### src/rtl/pipe_decode.sv
// pipe_decode
//   Decoder for words produced by the 8-bit add-one stage chain and its final
//   doubling stage. An encoded word y = 2*(x + DEPTH) mod 256 is recovered as
//   x = ((y >> 1) - DEPTH) mod 256 by an elastic pipeline of DEPTH+1 stages.
//   Stage 0 halves the word and stages 1..DEPTH each subtract 1. The pipeline
//   stalls as a whole when the output is valid and downstream is not ready.
//
// Ports
//   clk        rising-edge clock
//   rst_n      synchronous active-low reset
//   in_valid   in_data holds an encoded word
//   in_ready   block accepts in_data this cycle (independent of in_valid)
//   in_data    encoded word y
//   out_valid  out_data/out_err hold a decoded word
//   out_ready  downstream accepts the output this cycle
//   out_data   decoded word
//   out_err    the encoded word was odd (its LSB was 1)
//   count      output handshakes since reset, saturating at all-ones
module pipe_decode #(
  parameter int DEPTH = 8,
  parameter int CNT_W = 16
) (
  input  logic             clk,
  input  logic             rst_n,
  input  logic             in_valid,
  output logic             in_ready,
  input  logic [7:0]       in_data,
  output logic             out_valid,
  input  logic             out_ready,
  output logic [7:0]       out_data,
  output logic             out_err,
  output logic [CNT_W-1:0] count
);

  typedef struct packed {
    logic       valid;
    logic       err;
    logic [7:0] data;
  } stage_t;

  // stg[0] is the halving stage; stg[DEPTH] drives the outputs.
  stage_t stg [DEPTH+1];

  logic stall;

  // A valid word parked at the output freezes every stage, bubbles included.
  assign stall     = stg[DEPTH].valid & ~out_ready;
  assign in_ready  = ~stall;

  assign out_valid = stg[DEPTH].valid;
  assign out_data  = stg[DEPTH].data;
  assign out_err   = stg[DEPTH].err;

  always_ff @(posedge clk) begin
    if (!rst_n) begin
      // NOTE: the data/err fields are cleared as well as the valid bits so the
      // output reads 0x00 straight after reset; the stage array is small flops,
      // not a RAM, so resetting it is cheap.
      for (int k = 0; k <= DEPTH; k++) begin
        stg[k] <= '0;
      end
      count <= '0;
    end else begin
      if (!stall) begin
        // NOTE: non-blocking assignments make every stage sample its
        // predecessor's pre-edge value, so the loop order does not matter.
        stg[0] <= '{valid: in_valid, err: in_data[0], data: {1'b0, in_data[7:1]}};
        for (int k = 1; k <= DEPTH; k++) begin
          stg[k] <= '{valid: stg[k-1].valid,
                      err:   stg[k-1].err,
                      data:  stg[k-1].data - 8'd1};
        end
      end
      if (stg[DEPTH].valid && out_ready && (count != '1)) begin
        count <= count + CNT_W'(1);
      end
    end
  end

endmodule

### config.mk
export PLATFORM = asap7
export DESIGN_NAME = pipe_decode
export DESIGN_NICKNAME = d
export VERILOG_FILES = /design/src/rtl/pipe_decode.sv
export SDC_FILE = /design/constraint.sdc
export NUM_CORES = 1
export LEC_CHECK = 0
export BUFFER_PORTS_ARGS = -buffer_cell BUFx2_ASAP7_75t_R
export CORE_MARGIN = 3
export CORE_UTILIZATION = 35
export CORNER = WC
export DETAILED_ROUTE_END_ITERATION = 16
export PLACE_DENSITY = 0.59
export SETUP_SLACK_MARGIN = 10.0
export SYNTH_ARGS = -nofsm -noshare
export SYNTH_HDL_FRONTEND = slang
export SYNTH_SLANG_ARGS = --single-unit
### constraint.sdc
# times in ps, capacitances in fF
create_clock -name clk -period 463 [get_ports clk]
set_input_delay 0 -clock clk [delete_from_list [all_inputs] [get_ports clk]]
set_output_delay 0 -clock clk [all_outputs]
set_load 5 [all_outputs]
Yosys cells after proc, flatten, opt, wreduce, memory -nomap -nowiden --
Memories as Yosys holds them, arrays and structs flattened. Cells that the tools add are included.
Cells by class: add/sub/neg operators 9, multiply operators 0, div/mod/pow operators 0, magnitude comparators 0, equal/unequal tests 1, shift operators 0, multiplexer cells 13, bitwise gates (word level) 12, reductions and logical operators 2
Operators by type and width (number):
- two-way mux 10 bit | 9
- subtractor 8 x 1 -> 8 bit, second input constant | 8
- adder 16 x 1 -> 16 bit, second input constant | 1
- != test 16 bit, second input constant | 1
- OR 1 bit | 9
- two-way mux 1 bit | 4
- logical AND 1 bit | 2
- NOT 1 bit | 2
- AND 1 bit | 1
Storage, ports and cells: flip-flop bits (word level) 16, latch bits 0, bits in writable memories 90, ROM bits 0, input bits 12, output and inout bits 27, word-level logic and storage cells 39, memories kept 1
Memory list:
- stg | words 9, bits a word 10, read ports 9, clocked after memory_dff 0, wr ports 9, line 42 | stage_t stg [DEPTH+1];

Depth between registers and ports, before layout --
Gate-level depths: netlist of run 1.
depth in word-level cells 6, gate-level depth with buffers 6, mapped depth without buffers 5

Worst setup path before layout of run 1 --
OpenSTA, ideal clock, no wires.
kind reg-to-reg, start point reg count[2], end point reg count[0], library setup time 28.1 ps, arrival time 380.4 ps, required time 434.9 ps, path slack 54.4 ps, stages on the path, launching flop included 7, buffers on the path 1, clock period less this slack 408.6 ps, cell sequence DFFHQNx1 OR5x2 OR4x1 BUFx6f NAND2x2 XNOR2x1 AND2x2
Between the ends: longest elaborated chain between the ends 2
RTL lines:
- start, declared | line 32 | output logic [CNT_W-1:0] count
- start signal, assigned | line 75 | count <= count + CNT_W'(1);
- != test 16 bit | line 74 | if (stg[DEPTH].valid && out_ready && (count != '1)) begin
- logical AND 1 bit | line 74
No other way between the ends. A chain may end at the register's enable or synchronous reset.

Final worst setup path of run 1 --
start point reg count[3], end point reg count[11]
Between the ends: longest elaborated chain between the ends 2, elaborated cells between the ends (all ways) 3, those cells by class add/sub: 1; eq/ne: 1; reduce/logical: 1
RTL lines:
- branches (longest 2 deep; another with adder 16 x 1 -> 16 bit)
Several ways; the timed one is not identified.

==> results of run 1 <==
[state kept, by name, indices dropped and copies added, names as in the netlist]
signal,cells
count,16
stg,89
[synthesized netlist by cell type, drive strengths merged]
library cell  count  share of area, %
OR3               2              0.23
INV              38               2.2
OR4               4              0.53
OR2               3              0.34
OR5               1              0.17
AND2             50               5.9
AO21             35               4.0
XNOR2            42               9.0
NAND2            33               3.8
AND4             22               3.0
NOR2             64               7.3
OA211            32               4.9
NOR3              3              0.63
DFFHQN          105                40
AOI21            18               2.7
AND5              3              0.46
OA21             46               6.1
OAI21             1              0.15
AND3             22               2.5
BUF              63               6.3
[worst paths after layout]
| kind | start | end | slack, ps | cells after the start |
|---|---|---|---|---|
| max | count[3] | count[11] | 27 | 6 |
| min reg2reg | stg[7][9] | stg[8][9] | 78 | 1 |
| max reg2reg | count[3] | count[11] | 27 | 6 |
| min | in_data[1] | stg[0][0] | 9 | 5 |
[area by class of cell]
type,count,area (µm²),area share (%)
Tap cell,106,3.091,3.691
Timing Repair Buffer,88,6.663,7.958
Multi-Input combinational cell,381,39.63,47.33
Sequential cell,105,30.62,36.57
Inverter,38,1.706,2.037
Clock buffer,15,2.027,2.420
[cell families (layout without fill, tap and decap cells)]
group,after synthesis,after routing,synth area share [%]
AND/OR/NAND/NOR,207,207,24.84
AO/OA/AOI/OAI,132,132,17.87
flip-flops,105,105,39.92
buffers and inverters,101,141,8.420
XOR/XNOR,42,42,8.953
[routing by layer]
metal | track usage (%) | part of all wire (%) | wire (µm) | vias up
M3 | 6.410 | 49 | 553 | 117
M4 | 1.629 | 7.1 | 80 | 26
M7 | 0 | 0 | 0 | -
M1 | - | - | - | 1974
M2 | 6.755 | 42 | 474 | 2414
M6 | 0 | 0 | 0 | 0
M5 | 0.8149 | 1.8 | 20 | 0
[report_power, final]
part / total [mW] / switching, mW / internal (mW) / leakage (nW)
Sequential: 0.265 / 0.0231 / 0.242 / 287
Combinational: 0.115 / 0.0389 / 0.0755 / 734
Clock: 0.129 / 0.0640 / 0.0648 / 37.0
[critical path: stages (launching register included)]
cell      delay [ps]
DFFHQNx1          97
OR5x2             94
BUFx2             43
NOR2x1            39
AND5x1            74
XNOR2x1           37
AND2x4            32
[per-stage QoR]
| step | setup WS [ps] | area [µm²] | total power, mW | hold WS, ps | std cells |
|---|---|---|---|---|---|
| after floorplan | 54.42 | 76.71 | 0.3800 | 38.35 | 587 |
| after detailed placement | 31.27 | 79.52 | 0.3873 | 56.14 | 688 |
| after global placement | 34.99 | 79.52 | 0.3865 | 55.91 | 688 |
| after global routing | 14.00 | 83.73 | 0.5264 | 2.033 | 733 |
| final | 26.55 | 83.73 | 0.5092 | 9.470 | 733 |
| after CTS | 27.48 | 83.73 | 0.5138 | 3.912 | 733 |
[repair_timing]
action	4_1_cts	5_1_grt
setup buffers	0	0
hold endpoints to repair	34	0
hold buffers	30	0
resized for setup	0	0
==> results.py, run 1 <==
metrics = {
    "clocking": {
        "cts-root-buf": "BUFx4",
        "cts_buffers": 9,
        "htreeDepth": 3,
        "cts_sinks": 105,
        "cts_tree": "built",
        "clk_path_buf_depth": 2,
        "clk_pin_slew_ps": 42,
        "clk_latency_ps": 96,
    },
    "grt": {
        "grt_overflow": 0,
        "grt_first_pass_wirelength_um": 1871,
        "grt_util_all_layers_pct": 3.215,
        "grt_pass1_vias": 4199,
        "grt_max_degree": 53,
    },
    "setup_path": {
        "cp.required_ps": 539,
        "worst_setup_path_start_kind": "register",
        "crit_path_end_kind": "register",
        "critical_path_class": "register to register",
        "critical_path_arrival_ps": 512,
        "cp_max_fo": 6,
    },
    "synth": {
        "syn_nets": 599,
        "syn_avg_cell_area_um2": 0.1307,
        "ys_seq_elements": 105,
        "yosys_warnings": 1,
        "syn_inst": 587,
        "netlist_area_um2": 76.71,
        "seq_area_frac_synth_pct": 39.92,
        "synth_cell_types": 28,
    },
    "sta": {
        "setup_tns_ps": 0,
        "rsz0062_at_grt": "false",
        "max_freq_ghz": 2.291,
        "drv_slew": 0,
        "finalHoldViolCount": 0,
        "finalSetupViolCount": 0,
        "worst_pin_slew_ps": 224.2,
        "slew_headroom_pct": 29.95,
        "fin_worst_skew_ps": 6.529,
        "fin_crit_ps": 436.5,
        "finalCritPeriodShare_pct": 94.27,
    },
    "status": {
        "status": "completed",
    },
    "drt": {
        "vias_per_cell": 6.181,
        "wl_per_cell_um": 1.540,
        "wirelength_um": 1129,
        "drt_iter0_drc": 106,
        "drc": 0,
        "vias": 4531,
        "firstDrtPassIters": 4,
        "antenna_left": 0,
    },
    "power": {
        "vdd_ir_drop_max_mv": 2.165,
        "pwr_density_cell_mw_per_mm2": 6081,
        "p_leak_nw": 1058,
    },
    "floorplanning": {
        "die_w_um": 20.80,
        "start_util_pct": 36.36,
        "core_area_um2": 211.0,
        "dieArea_um2": 432.8,
        "io_pins": 39,
        "fp-row-count": 53,
        "fp.dieH_um": 20.80,
    },
    "worst_hold_path": {
        "hold_path.class": "input port to register",
    },
    "place": {
        "dp.final_hpwl_um": 794,
        "io_buffers": 38,
        "gp_congestion": 0.5221,
    },
    "cells_and_area": {
        "mostFrequentLayoutCells": "105 x DFFHQNx1, 85 x BUFx2, 64 x NOR2x1, 48 x AND2x2, 46 x OA21x2",
        "area_delta_synth_final_pct": 9.162,
        "n_antenna_cell": 0,
        "finish.utilization_pct": 39.69,
        "nNetsFinal": 635,
        "final_common_cell": "DFFHQNx1",
        "drive_gt1_share_pct": 43.54,
        "fillers": 1009,
    },
    "job": {
        "drv_cap": 0,
    },
}
(Power assumes the default switching activity.)
==> run 2: changes to the inputs <==
--- a/config.mk
+++ b/config.mk
@@ -6,11 +6,13 @@
 export NUM_CORES = 1
 export LEC_CHECK = 0
 export BUFFER_PORTS_ARGS = -buffer_cell BUFx2_ASAP7_75t_R
+export CELL_PAD_IN_SITES_DETAIL_PLACEMENT = 1
+export CELL_PAD_IN_SITES_GLOBAL_PLACEMENT = 2
 export CORE_MARGIN = 3
-export CORE_UTILIZATION = 35
+export CORE_UTILIZATION = 41
 export CORNER = WC
 export DETAILED_ROUTE_END_ITERATION = 16
-export PLACE_DENSITY = 0.59
+export PLACE_DENSITY = 0.88
 export SETUP_SLACK_MARGIN = 10.0
 export SYNTH_ARGS = -nofsm -noshare
 export SYNTH_HDL_FRONTEND = slang
==> results.py, run 2 (same netlist as run 1, synthesis figures left out) <==
metrics = {
    "status": {
        "status": "completed",
    },
    "power": {
        "p_sw_share_pct": 25.87,
        "power_frac_clock_pct": 23.1,
        "seqPwrFrac_pct": 53.2,
        "p_leak_nw": 1059,
        "pwr_density_cell_mw_per_mm2": 5948,
        "vdd_ir_drop_max_mv": 1.655,
        "switchingPower_uw": 128.7,
        "power.total_uw": 497.5,
        "p_comb_share_pct": 23.7,
        "internal_power_uw": 367.7,
    },
    "worst_hold_path": {
        "min_from": "in_data[7]",
        "hold_path.class": "input port to register",
    },
    "place": {
        "dp.final_hpwl_um": 879,
        "io_buffers": 38,
        "gp_congestion": 0.5156,
    },
    "cells_and_area": {
        "final_common_cell": "DFFHQNx1",
        "n_antenna_cell": 0,
        "seqCellArea_um2": 30.62,
        "drive_gt1_share_pct": 44.08,
        "mostFrequentLayoutCells": "105 x DFFHQNx1, 89 x BUFx2, 64 x NOR2x1, 48 x AND2x2, 46 x OA21x2",
        "max_flop_register": "stg",
        "fillers": 1144,
        "nNetsFinal": 641,
        "top_regs": "stg: 89 flops, count: 16 flops",
        "multi_input_area_um2": 39.63,
        "area_delta_synth_final_pct": 9.029,
        "largest_reg_flops": 89,
    },
    "drt": {
        "drc": 0,
        "antenna_left": 0,
        "wirelength_um": 1289,
        "drt_iter0_drc": 118,
        "vias": 4622,
        "m4WireLength_um": 76,
        "firstDrtPassIters": 3,
        "vias_per_cell": 6.323,
        "wl_per_cell_um": 1.763,
        "wl_m2_um": 515,
        "wl_m3_um": 674,
    },
    "clocking": {
        "cts_setup_buffers": 0,
        "clk_latency_ps": 98,
        "clk_pin_slew_ps": 41,
        "cts-root-buf": "BUFx4",
        "htreeDepth": 3,
        "cts_sinks": 105,
        "cts_buffers": 9,
        "cts_tree": "built",
        "clk_path_buf_depth": 2,
    },
    "setup_path": {
        "crit_family": "simple AND/OR/NAND/NOR gates",
        "slowest_delay_ps": 101,
        "crit_chain": "OR5x2 -> OR4x1 -> NAND2x2 -> XNOR2x1 -> AND2x2",
        "crit_path_end_kind": "register",
        "worst_setup_path_start_kind": "register",
        "critical_path_arrival_ps": 518,
        "worstReg2RegStart": "count[3]",
        "critical_path_buf_inv_count": 0,
        "startpoint": "count[3]",
        "cp.required_ps": 541,
        "cpMaxStageDelayCell": "OR4x1",
        "critical_path_class": "register to register",
        "cp_max_fo": 11,
    },
    "sta": {
        "finalHoldViolCount": 0,
        "rsz0062_at_grt": "false",
        "max_freq_ghz": 2.275,
        "setup_tns_ps": 0,
        "finalCritPeriodShare_pct": 94.92,
        "finalSetupViolCount": 0,
        "fin_worst_skew_ps": 7.129,
        "slew_headroom_pct": 27.59,
        "worst_pin_slew_ps": 231.7,
        "fin_crit_ps": 439.5,
        "drv_slew": 0,
    },
    "floorplanning": {
        "fp.dieH_um": 19.68,
        "start_util_pct": 42.61,
        "core_area_um2": 180.0,
        "die_w_um": 19.68,
        "dieArea_um2": 387.2,
        "fp-row-count": 49,
        "io_pins": 39,
    },
    "grt": {
        "grt_overflow": 0,
        "grt_pass1_vias": 4737,
        "grt_util_all_layers_pct": 4.226,
        "grt_first_pass_wirelength_um": 2177,
        "grt_max_degree": 53,
    },
    "job": {
        "drv_cap": 0,
    },
}
run 2: cell count changes in the layout (fill, tap and decap cells not counted):
cell	previous run	this run
BUFx2	85	89
BUFx3	2	3
BUFx4f	1	2
INVx3	0	1
BUFx24	1	0
run 2: area by class of cell:
| type | instances | area share (%) |
|---|---|---|
| clock buffer | 14 | 1.953 |
| clock inverter | 1 | 0.08717 |
| inverter | 38 | 2.040 |
| multi-input combinational | 381 | 47.38 |
| sequential | 105 | 36.61 |
| tap | 98 | 3.417 |
| timing repair buffer | 94 | 8.508 |
run 2: through the flow:
step,hold slack (ps),area [µm²],util [%],worst slack (ps),cells
after floorplan,38.35,76.71,-,54.42,587
after global placement,55.80,79.67,44.25,34.94,685
after detailed placement,56.14,79.67,44.25,29.49,685
after CTS,20.79,83.63,46.45,26.89,731
after global routing,19.87,83.63,46.45,16.67,731
final,27.22,83.63,46.45,23.50,731
run 2: per-layer routing:
metal / GRT usage (%) / part of all wire (%)
M2: 8.327 / 40
M3: 9.108 / 52
M4: 1.975 / 5.9
M5: 0.9441 / 1.8
M6: 0 / 0
M7: 0 / 0
run 2: final timing paths:
| kind | to | slack (ps) | depth (start not counted) |
|---|---|---|---|
| worst min register to register | stg[8][9] | 79 | 1 |
| worst min-delay path | stg[0][6] | 27 | 5 |
| worst max-delay path | count[0] | 24 | 5 |
| worst max register to register | count[0] | 24 | 5 |
run 2: power groups by stage:
stage | registers, mW | clock network [mW] | logic [mW]
after floorplan | 0.272 | 0 | 0.108
after global routing | 0.267 | 0.124 | 0.124
after CTS | 0.265 | 0.118 | 0.119
after global placement | 0.274 | 0 | 0.113
after detailed placement | 0.274 | 0 | 0.115
final | 0.265 | 0.115 | 0.118
run 2: worst reg2reg max path, stage by stage (launching register included):
cell	delay (ps)
DFFHQNx1	99
OR5x2	95
OR4x1	101
NAND2x2	54
XNOR2x1	40
AND2x2	32
run 2: what timing repair did:
action | in CTS | in global routing
resized for setup | 0 | 0
hold buffers | 31 | 0
hold endpoints to repair | 29 | 0
==> run 3: changes to the inputs <==
--- a/config.mk
+++ b/config.mk
@@ -12,7 +12,7 @@
 export CORE_UTILIZATION = 41
 export CORNER = WC
 export DETAILED_ROUTE_END_ITERATION = 16
-export PLACE_DENSITY = 0.88
+export PLACE_DENSITY_LB_ADDON = 0.3
 export SETUP_SLACK_MARGIN = 10.0
 export SYNTH_ARGS = -nofsm -noshare
 export SYNTH_HDL_FRONTEND = slang
==> results.py, run 3 (same netlist as run 1, synthesis figures left out) <==
metrics = {
    "grt": {
        "grt_util_all_layers_pct": 4.119,
        "grt_max_degree": 53,
        "grt_pass1_vias": 4633,
        "grt_first_pass_wirelength_um": 2143,
        "grt_overflow": 0,
    },
    "setup_path": {
        "cpMaxStageDelayCell": "DFFHQNx1",
        "critical_path_buf_inv_count": 1,
        "crit_family": "simple AND/OR/NAND/NOR gates",
        "worst_setup_path_start_kind": "register",
        "crit_chain": "OR5x2 -> BUFx2 -> NOR2x1 -> AND5x1 -> XNOR2x1 -> AND2x4",
        "crit_path_end_kind": "register",
        "cp.required_ps": 542,
        "cp_max_fo": 6,
        "startpoint": "count[3]",
        "path_depth": 6,
        "slowest_delay_ps": 96,
        "reg2reg_slack_ps": 23,
        "critical_path_class": "register to register",
        "r2r_end": "count[11]",
        "critical_path_arrival_ps": 518,
        "endpoint": "count[11]",
        "r2r_cells": 6,
        "worstReg2RegStart": "count[3]",
    },
    "cells_and_area": {
        "max_flop_register": "stg",
        "nNetsFinal": 643,
        "area_delta_synth_final_pct": 10.59,
        "final_area_um2": 84.83,
        "fillers": 1155,
        "final_common_cell": "DFFHQNx1",
        "top_regs": "stg: 89 flops, count: 16 flops",
        "n_antenna_cell": 0,
        "finish.utilization_pct": 47.12,
        "drive_gt1_share_pct": 44.34,
        "fin_cells": 734,
        "mostFrequentLayoutCells": "105 x DFFHQNx1, 91 x BUFx2, 64 x NOR2x1, 48 x AND2x2, 46 x OA21x2",
        "largest_reg_flops": 89,
    },
    "floorplanning": {
        "io_pins": 39,
        "core_area_um2": 180.0,
        "dieArea_um2": 387.2,
        "die_w_um": 19.68,
        "fp-row-count": 49,
        "fp.dieH_um": 19.68,
        "start_util_pct": 42.61,
    },
    "power": {
        "pwr_density_cell_mw_per_mm2": 6110,
        "power.total_uw": 518.3,
        "vdd_ir_drop_max_mv": 2.232,
        "p_leak_nw": 1070,
    },
    "sta": {
        "worst_pin_slew_ps": 234.2,
        "hold_ws_ps": 14.68,
        "setup_ws_ps": 23.07,
        "rsz0062_at_grt": "true",
        "setup_tns_ps": 0,
        "fin_crit_ps": 439.9,
        "finalSetupViolCount": 0,
        "drv_slew": 0,
        "fin_worst_skew_ps": 8.709,
        "finalCritPeriodShare_pct": 95.02,
        "slew_headroom_pct": 26.80,
        "finalHoldViolCount": 0,
        "max_freq_ghz": 2.273,
    },
    "drt": {
        "wirelength_um": 1286,
        "antenna_left": 0,
        "drt_iter0_drc": 91,
        "vias": 4628,
        "wl_per_cell_um": 1.752,
        "firstDrtPassIters": 4,
        "drc": 0,
        "vias_per_cell": 6.305,
    },
    "clocking": {
        "clk_latency_ps": 101,
        "clk_path_buf_depth": 2,
        "htreeDepth": 3,
        "clk_pin_slew_ps": 51,
        "cts_buffers": 9,
        "cts_tree": "built",
        "cts_sinks": 105,
        "cts-root-buf": "BUFx4",
    },
    "place": {
        "place_ws_ps": 27.64,
        "io_buffers": 38,
        "gp_congestion": 0.5131,
        "place_area_um2": 79.72,
        "dp.final_hpwl_um": 873.4,
        "place_inst": 686,
    },
    "status": {
        "status": "completed",
    },
    "job": {
        "drv_cap": 0,
    },
    "worst_hold_path": {
        "hold_path.class": "input port to register",
    },
}
-- run 3: cell count changes in the layout (fill, tap and decap cells not counted), sizes merged --
cell and change:
CKINVDC +3
-- run 3: worst min-delay path, stage by stage --
cell	delay, ps
BUFx2	19
BUFx2	27
NOR2x1	25
INVx6	39
AOI21x1	23
-- run 3: worst min path at each step --
| stage | slack (ps) | to | cells after the start | start |
|---|---|---|---|---|
| 6_report | 15 | stg[8][9] | 5 | out_ready |
| 5_1_grt | 15 | stg[0][2] | 5 | in_data[3] |
| 4_1_cts | 0.7 | stg[3][5] | 3 | rst_n |
| 3_5_place_dp | 56 | stg[0][3] | 2 | in_data[4] |
| 3_3_place_gp | 56 | stg[0][4] | 2 | in_data[5] |
| 2_1_floorplan | 38 | stg[0][0] | 2 | in_data[1] |
-- run 3: power by group --
| part | switching (mW) | total (mW) | leakage (nW) | internal, mW |
|---|---|---|---|---|
| Combinational | 0.0414 | 0.118 | 745 | 0.0760 |
| Sequential | 0.0226 | 0.264 | 287 | 0.242 |
| Clock | 0.0758 | 0.136 | 38.1 | 0.0599 |
| Total | 0.140 | 0.518 | 1070 | 0.378 |
-- run 3: cell type report --
cell class                      count  area [µm²]  area share [%]
Tap cell                           98       2.858           3.369
Clock buffer                       12       1.677           1.977
Multi-Input combinational cell    381       39.63           46.72
Sequential cell                   105       30.62           36.09
Inverter                           38       1.735           2.045
Timing Repair Buffer               96       7.246           8.542
Clock inverter                      4       1.064           1.255
-- run 3: repair_timing --
action,CTS,global route
resized for setup,0,2
endpoints found under the hold margin,37,6
setup buffers,0,2
endpoints found under the setup margin,0,3
hold buffers,29,1
-- run 3: routing by layer --
metal	GRT usage [%]	wire length, µm	share of wire (%)	vias up
M7	0	0	0	-
M6	0	0	0	0
M5	0.7799	20	1.6	0
M4	1.985	72	5.6	29
M3	8.895	672	52	84
M2	8.155	520	40	2523
M1	-	-	-	1992
